File: src/rtl/index_decode_accum_pkg.sv
// Shared types and helpers for the index decode accumulator.
// Holds the FSM state encoding and a width-generic popcount.
package index_decode_accum_pkg;

  localparam int MaxWidth = 256;

  typedef enum logic {
    COLLECT = 1'b0,
    EMIT    = 1'b1
  } stateT;

  // Callers zero-extend their vector to MaxWidth before counting.
  function automatic int popCount(input logic [MaxWidth-1:0] vec);
    int total;
    total = 0;
    for (int i = 0; i < MaxWidth; i++) begin
      total += int'(vec[i]);
    end
    return total;
  endfunction

endpackage

File: src/rtl/index_decode_accum_decoder.sv
// Binary index to one-hot decoder used to select the mask bit to write.
module nBitDecoder #(
  parameter int N = 8,
  parameter int W = 3
) (
  input  logic [W-1:0] index,
  output logic [N-1:0] oneHot
);

  assign oneHot = N'(1) << index;

endmodule

File: src/rtl/index_decode_accum.sv
// Collects indexed bit writes into a mask and emits it on Flush or when full.
// Emitted mask is held until the consumer accepts it, then cleared.
module index_decode_accum
  import index_decode_accum_pkg::*;
#(
  parameter int N = 8,
  localparam int W = $clog2(N)
) (
  input  logic         Clock,
  input  logic         ResetN,
  input  logic         InValid,
  output logic         InReady,
  input  logic [W-1:0] InIndex,
  input  logic         InSet,
  input  logic         Flush,
  output logic         OutValid,
  input  logic         OutReady,
  output logic [N-1:0] OutMask,
  output logic [W:0]   OutCount
);

  if ((N < 4) || ((N & (N - 1)) != 0) || (N > MaxWidth)) begin : gBadParam
    $fatal(1, "index_decode_accum: N must be a power of 2, at least 4 and at most MaxWidth");
  end

  stateT        state;
  stateT        nextState;
  logic [N-1:0] maskReg;
  logic [N-1:0] maskNext;
  logic [N-1:0] oneHot;
  logic         inXfer;

  nBitDecoder #(
    .N(N),
    .W(W)
  ) decoder (
    .index  (InIndex),
    .oneHot (oneHot)
  );

  assign InReady  = (state == COLLECT);
  assign OutValid = (state == EMIT);
  assign OutMask  = maskReg;
  assign OutCount = (W+1)'(popCount(MaxWidth'(maskReg)));
  assign inXfer   = InValid && InReady;

  // The write is applied before the emit decision so a same-cycle index joins the group.
  always_comb begin
    nextState = state;
    maskNext  = maskReg;
    case (state)
      COLLECT: begin
        if (inXfer) begin
          maskNext = InSet ? (maskReg | oneHot) : (maskReg & ~oneHot);
        end
        if (Flush || (&maskNext)) begin
          nextState = EMIT;
        end
      end
      EMIT: begin
        if (OutReady) begin
          maskNext  = '0;
          nextState = COLLECT;
        end
      end
      default: begin
        nextState = COLLECT;
        maskNext  = '0;
      end
    endcase
  end

  always_ff @(posedge Clock or negedge ResetN) begin
    if (!ResetN) begin
      state   <= COLLECT;
      maskReg <= '0;
    end else begin
      state   <= nextState;
      maskReg <= maskNext;
    end
  end

endmodule

File: config.mk
export PLATFORM = asap7
export DESIGN_NAME = index_decode_accum
export DESIGN_NICKNAME = d
export VERILOG_FILES = /design/src/rtl/index_decode_accum_pkg.sv /design/src/rtl/index_decode_accum_decoder.sv /design/src/rtl/index_decode_accum.sv
export SDC_FILE = /design/constraint.sdc
export NUM_CORES = 1
export LEC_CHECK = 0
export BUFFER_PORTS_ARGS = -buffer_cell BUFx4_ASAP7_75t_R
export CAP_MARGIN = 20
export CORE_ASPECT_RATIO = 1.75
export CORE_MARGIN = 1
export CORE_UTILIZATION = 40
export CORNER = TC
export DETAILED_ROUTE_END_ITERATION = 8
export HOLD_SLACK_MARGIN = 12.0
export PLACE_DENSITY = 0.72
export SLEW_MARGIN = 20
export SYNTH_ARGS = -nofsm -noshare
export SYNTH_HDL_FRONTEND = slang
export SYNTH_SLANG_ARGS = --single-unit
export TNS_END_PERCENT = 30
File: constraint.sdc
# times in ps, capacitances in fF
create_clock -name Clock -period 470 [get_ports Clock]
set_clock_uncertainty 10 [all_clocks]
set_input_delay 70.5 -clock Clock [delete_from_list [all_inputs] [get_ports Clock]]
set_output_delay 70.5 -clock Clock [all_outputs]
set_load 2 [all_outputs]
==> flow_summary_export.csv, run 1 <==
group,metric,value,unit
logic_synthesis,synth-simple-area-share,27.8,%
clocking,cts_tree,"built",
critical_path,reg2reg_from,"OutValid",
power,pwr-share-seq,18.2,%
global_route,grt_pass1_vias,1015,
placed_design,dp.cells,183,
layout,area_growth,35.4,%
logic_synthesis,async_flop_share,100,%
logic_synthesis,syn_avg_cell_area,0.123,sq um
sta,min_period,523,ps
sta,finalSetupViolCount,3,
power,finalPower,0.000172,W
drt,drtPass1Iterations,2,
critical_path,crit_path_top_delay_cell,"FAx1",
die,start_util,41.2,%
critical_path,cpMostUsedCell,"FAx1",
clocking,cts-root-buf,"BUFx2",
die,rows,27,
drt,viasPerCell,5.20,
logic_synthesis,synth.largest_area_cell,"DFFASRHQNx1",
placed_design,numPortBuffers,22,
power,p_int,0.000104,W
critical_path,cp-startpoint,"OutMask[0]",
logic_synthesis,yosys-top-cells-count,"17 x INVx1, 9 x AO21x1, 9 x DFFASRHQNx1, 9 x NOR2x1, 6 x OA21x2",
layout,stdcell_count,189,
drt,wl_m3,154,um
power,peakVddDrop,3.86,mV
logic_synthesis,ys.flop_type,"DFFASRHQNx1",
clocking,clk_latency,39,ps
critical_path,crit_required,390,ps
critical_path,crit_path_cell_trace,"FAx1 > FAx1 > INVx1 > FAx1 > BUFx3 > NOR2x2 > XNOR2x2 > XNOR2x2 > BUFx6f",
layout,drive_above_1_share,39.3,%
logic_synthesis,synth_xor_area_share,5.13,%
layout,nets,148,
logic_synthesis,yosys_register_bits,9,
drt,drt_first_iter_violations,12,
die,die_h,9.39,um
global_route,grtUsageTotal,5.70,%
outcome,status,"finished with violations",
clocking,numClockSinks,9,
sta,timing.hold.ws,18.1,ps
logic_synthesis,synth.area.top_cells,"DFFASRHQNx1 27%, AO21x1 6.3%, NOR2x1 6.3%",
job,max_cap_viol_count,0,
power,power_density,10100,nW/um^2
outcome,violations,"setup timing",
critical_path,path_class,"reg2out",
placed_design,place_area,16.3,sq um
placed_design,dpl.hpwl,213,um
logic_synthesis,postSynthCellCount,102,
layout,antennaDiodeCount,0,
drt,vias,983,
global_route,overflow,0,
drt,drc,0,
placed_design,routabilityCongestion,0.515,
critical_path,cp_slowest_stage_delay,75,ps
drt,wl_m2,69,um
logic_synthesis,synth-adder-area-share,5.95,%
critical_path,arrival,442,ps
clocking,cts-buffers-inserted,3,
critical_path,crit_fanout,3,
layout,num-fill-cells,190,
logic_synthesis,synth_top_cell_area_share,27.3,%
placed_design,pre_cts_ws,-47.1,ps
logic_synthesis,yosysMostFrequentCell,"INVx1",
power,comb_power_share,72.4,%
critical_path,cp-end-kind,"output port",
logic_synthesis,synth_comb_area_leader,"simple AND/OR/NAND/NOR gates",
die,io_pins,23,
logic_synthesis,netlist_area,12.5,sq um
layout,finalInstanceArea,16.9,sq um
power,switchingPower,0.0000672,W
sta,layout_setup_ws,-52.9,ps
logic_synthesis,synth-compound-area-share,21.7,%
sta,slew-limit-headroom,55.7,%
power,p_leak,12.5,nW
die,die_x,6.22,um
die,core_area,30.3,sq um
logic_synthesis,ys_types,30,
global_route,grt_max_degree,19,
drt,post_drt_wl_per_cell,1.32,um
drt,drtAntennaViolNets,0,
sta,rsz0062_at_grt,"yes",
drt,routed_wl,250,um
sta,drv_slew,0,
sta,worstMarginPinSlew,142,ps
sta,final_hold_viol_count,0,
critical_path,rrSetupSlack,151,ps
drt,wl_m4,19,um
power,clockPowerShare,9.4,%
critical_path,reg2reg_depth,5,
power,switching_share,39.2,%
logic_synthesis,yosysWarnings,1,
sta,timing.fmax,1.91,GHz
clocking,htree_num_levels,1,
critical_path,worstSetupStartpointType,"register",
global_route,grt_pass1_wl,418,um
clocking,cts_buffer_depth,2,
die,dieArea,58.5,sq um
hold_path,hp-class,"in2async",
clocking,cts.clk_slew.worst_paths,18,ps
logic_synthesis,synth_seq_area_share,27.3,%
sta,fin_crit_sh,111,%
critical_path,timing.rr.end,"OutValid",
-- stage by stage --
stage | setup TNS, ps | util [%]
6_report | -131 | 55.8
5_1_grt | -235 | 55.8
4_1_cts | -176 | 55.8
2_1_floorplan | -50.9 | -
3_3_place_gp | -61.7 | 53.7
3_5_place_dp | -101 | 53.7
-- metal layers --
metal / part of all wire [%] / vias up / track usage, %
M2: 28 / 521 / 9.27
M7: 0 / - / 0
M4: 7.6 / 9 / 1.16
M3: 62 / 50 / 14.1
M6: 0 / 0 / 0
M1: - / 403 / -
M5: 2.8 / 0 / 2.29
-- cell families after synthesis --
family | count (synthesis)
other cells | 1
fa+ha+maj | 4
flops | 9
compound gates | 26
xor+xnor | 4
buf+inv | 24
simple gates | 34
-- registers in the layout, summed over array words and instances, names as in the netlist --
signal,count
OutMask,8
OutValid,1
-- timing repair --
action / CTS / global route
hold buffers: 0 / 0
gates resized for setup: 6 / 0
setup endpoints to repair: 4 / 4
pin swaps: 5 / 1
setup buffers: 2 / 0
-- worst max-delay path by stage --
stage | slack, ps | to | cells past startpoint
after floorplan | -26 | OutCount[1] | 7
after global placement | -31 | OutCount[2] | 9
after detailed placement | -47 | OutCount[2] | 9
after CTS | -64 | OutCount[2] | 9
after global routing | -81 | OutCount[1] | 9
final | -53 | OutCount[1] | 9
-- final cells by class --
class / count / area, sq um / share of cell area (%)
multi-input cells: 68 / 7.63 / 45.1
flip-flops and latches: 9 / 3.41 / 20.2
repair buffers: 27 / 2.78 / 16.5
well taps: 54 / 1.57 / 9.31
inverters: 18 / 0.831 / 4.91
tie cells: 9 / 0.394 / 2.33
clock buffers: 4 / 0.292 / 1.72
-- power groups by stage --
stage,Sequential [W],Combinational (W),Clock [W]
after CTS,0.0000312,0.000125,0.0000161
after detailed placement,0.0000316,0.000114,0
after global routing,0.0000316,0.000130,0.0000172
final,0.0000312,0.000124,0.0000161
after floorplan,0.0000302,0.0000768,0
after global placement,0.0000315,0.000112,0
-- worst max-delay path, delay by kind of cell (launching register included) --
family        cells  cell delay [ps]
buf+inv           3               65
xor+xnor          2               68
simple gates      1               15
flops             1               70
fa+ha+maj         3              184
-- placed cells by master, fill, tap and decap left out, types with 2 or more instances in the layout --
cell	n
OR4x1	3
BUFx3	5
OA211x2	5
DFFASRHQNx1	9
OR3x1	5
AND5x1	2
NOR2x1	8
AND4x1	4
BUFx6f	2
BUFx2	4
AO21x2	2
OA21x2	6
NAND2x1	4
AO21x1	9
TIEHIx1	9
XNOR2x2	2
BUFx4	19
FAx1	3
XOR2x2	2
AO22x1	2
INVx1	17
OR5x1	3
Power figures use the tool's default switching activity.
==> run 2, diff against run 1 <==
- BUFFER_PORTS_ARGS: -buffer_cell BUFx4_ASAP7_75t_R -> -buffer_cell BUFx2_ASAP7_75t_R
- CORE_MARGIN: 1 -> not set
==> run 2 against run 1 <==
Net effect:
- the flow still finishes with violations (setup timing)
- sequential power is essentially flat
- largest power group unchanged
- first-iteration DRC count shrank 50%
- utilization shrank 1.6 points
- setup slack lost 27 ps
- count of clock-buffer cells in the layout is the same
- power shrank 0.56%
- via count grew 3.6%
- highest routed layer unchanged
==> flow_summary_export.csv, run 2 (synthesized netlist as in run 1, its figures left out) <==
group,metric,value,unit
critical_path,path_buf_inv,3,
clocking,cts-buffers-inserted,3,
sta,slew-limit-headroom,57.3,%
sta,final_hold_viol_count,0,
drt,drt_first_iter_violations,6,
placed_design,dp.cells,183,
placed_design,place_area,15.6,sq um
drt,routed_wl,251,um
clocking,htree_num_levels,1,
power,p_int,0.000103,W
critical_path,arrival,469,ps
drt,drc,0,
clocking,cts_tree,"built",
drt,vias,1018,
sta,worstMarginPinSlew,137,ps
outcome,violations,"setup timing",
layout,area_growth,31.4,%
sta,min_period,550,ps
die,start_util,41.2,%
hold_path,hp-class,"in2async",
critical_path,crit_required,390,ps
die,core_area,30.3,sq um
layout,stdcell_count,190,
power,p_leak,11.5,nW
drt,post_drt_wl_per_cell,1.32,um
placed_design,numPortBuffers,22,
die,die_x,6.22,um
critical_path,timing.rr.end,"OutValid",
critical_path,cp-startpoint,"OutMask[3]",
critical_path,reg2reg_depth,5,
critical_path,cp_slowest_stage_delay,81,ps
critical_path,crit_path_cell_trace,"FAx1 > FAx1 > INVx1 > FAx1 > BUFx3 > NOR2x2 > OR3x1 > OA211x2 > BUFx6f",
clocking,cts-root-buf,"BUFx2",
critical_path,crit_fanout,4,
power,comb_power_share,72.3,%
global_route,grt_max_degree,19,
drt,drtPass1Iterations,2,
job,max_cap_viol_count,0,
layout,antennaDiodeCount,0,
critical_path,rrSetupSlack,156,ps
layout,largest_reg_flops,8,
clocking,clk_latency,39,ps
power,peakVddDrop,4.42,mV
placed_design,routabilityCongestion,0.525,
power,switching_share,39.8,%
placed_design,dpl.hpwl,218,um
layout,layout_common_cells,"23 x BUFx2, 17 x INVx1, 9 x DFFASRHQNx1, 9 x TIEHIx1, 9 x AO21x1",
clocking,cts_buffer_depth,2,
layout,finalInstanceArea,16.4,sq um
power,clockPowerShare,9.5,%
die,io_pins,23,
global_route,overflow,0,
layout,nets,149,
die,dieArea,58.5,sq um
layout,final_common_cell,"BUFx2",
drt,drtAntennaViolNets,0,
global_route,grtUsageTotal,5.70,%
clocking,numClockSinks,9,
power,power_density,10400,nW/um^2
power,switchingPower,0.0000679,W
clocking,cts.clk_slew.worst_paths,17,ps
drt,viasPerCell,5.36,
placed_design,pre_cts_ws,-53.1,ps
die,die_h,9.39,um
sta,finalSetupViolCount,4,
die,rows,27,
power,pwr-share-seq,18.3,%
sta,rsz0062_at_grt,"yes",
sta,layout_setup_ws,-79.5,ps
sta,timing.hold.ws,16.9,ps
sta,timing.fmax,1.82,GHz
critical_path,cpMostUsedCell,"FAx1",
global_route,grt_pass1_vias,1018,
critical_path,cp-end-kind,"output port",
critical_path,crit_path_top_delay_cell,"FAx1",
sta,fin_crit_sh,117,%
critical_path,worstSetupStartpointType,"register",
critical_path,reg2reg_from,"OutValid",
global_route,grt_pass1_wl,417,um
outcome,status,"finished with violations",
critical_path,critPathTopFamily,"adder cells",
critical_path,path_class,"reg2out",
layout,drive_above_1_share,39.7,%
sta,drv_slew,0,
run 2: timing repair:
action                                  CTS  global route
endpoints found under the setup margin    4             4
hold buffers                              0             0
gates resized for setup                   6             0
setup buffers                             2             1
pin swaps                                 3             2
run 2: routing by layer:
metal / wire, um / GRT usage (%)
M7: 0 / 0
M6: 0 / 0
M5: 13 / 3.00
M4: 16 / 1.00
M3: 145 / 13.5
M2: 76 / 9.47
run 2: stage by stage:
step	utilization [%]	power (W)	setup TNS (ps)
after floorplan	-	0.000107	-50.9
after global placement	51.6	0.000134	-69.7
after detailed placement	51.6	0.000136	-144
after CTS	53.9	0.000171	-235
after global routing	54.2	0.000177	-309
final	54.2	0.000171	-240
run 2: how the worst max path moves through the flow:
stage	to	depth (start not counted)
floorplan	OutCount[1]	7
global placement	OutCount[1]	8
detailed placement	OutCount[2]	8
CTS	OutCount[2]	9
global route	OutCount[2]	9
finish	OutCount[2]	9
run 2: power groups by stage:
stage / clock, W / sequential [W] / combinational (W)
2_1_floorplan: 0 / 0.0000302 / 0.0000768
3_3_place_gp: 0 / 0.0000315 / 0.000103
3_5_place_dp: 0 / 0.0000315 / 0.000105
4_1_cts: 0.0000163 / 0.0000312 / 0.000123
5_1_grt: 0.0000170 / 0.0000317 / 0.000128
6_report: 0.0000161 / 0.0000312 / 0.000123
run 2: layout make-up:
cell class              instances  area (sq um)
flip-flops and latches          9          3.41
repair buffers                 28          2.29
multi-input cells              68          7.63
clock buffers                   4         0.292
fillers                       184          13.9
inverters                      18         0.831
tie cells                       9         0.394
well taps                      54          1.57
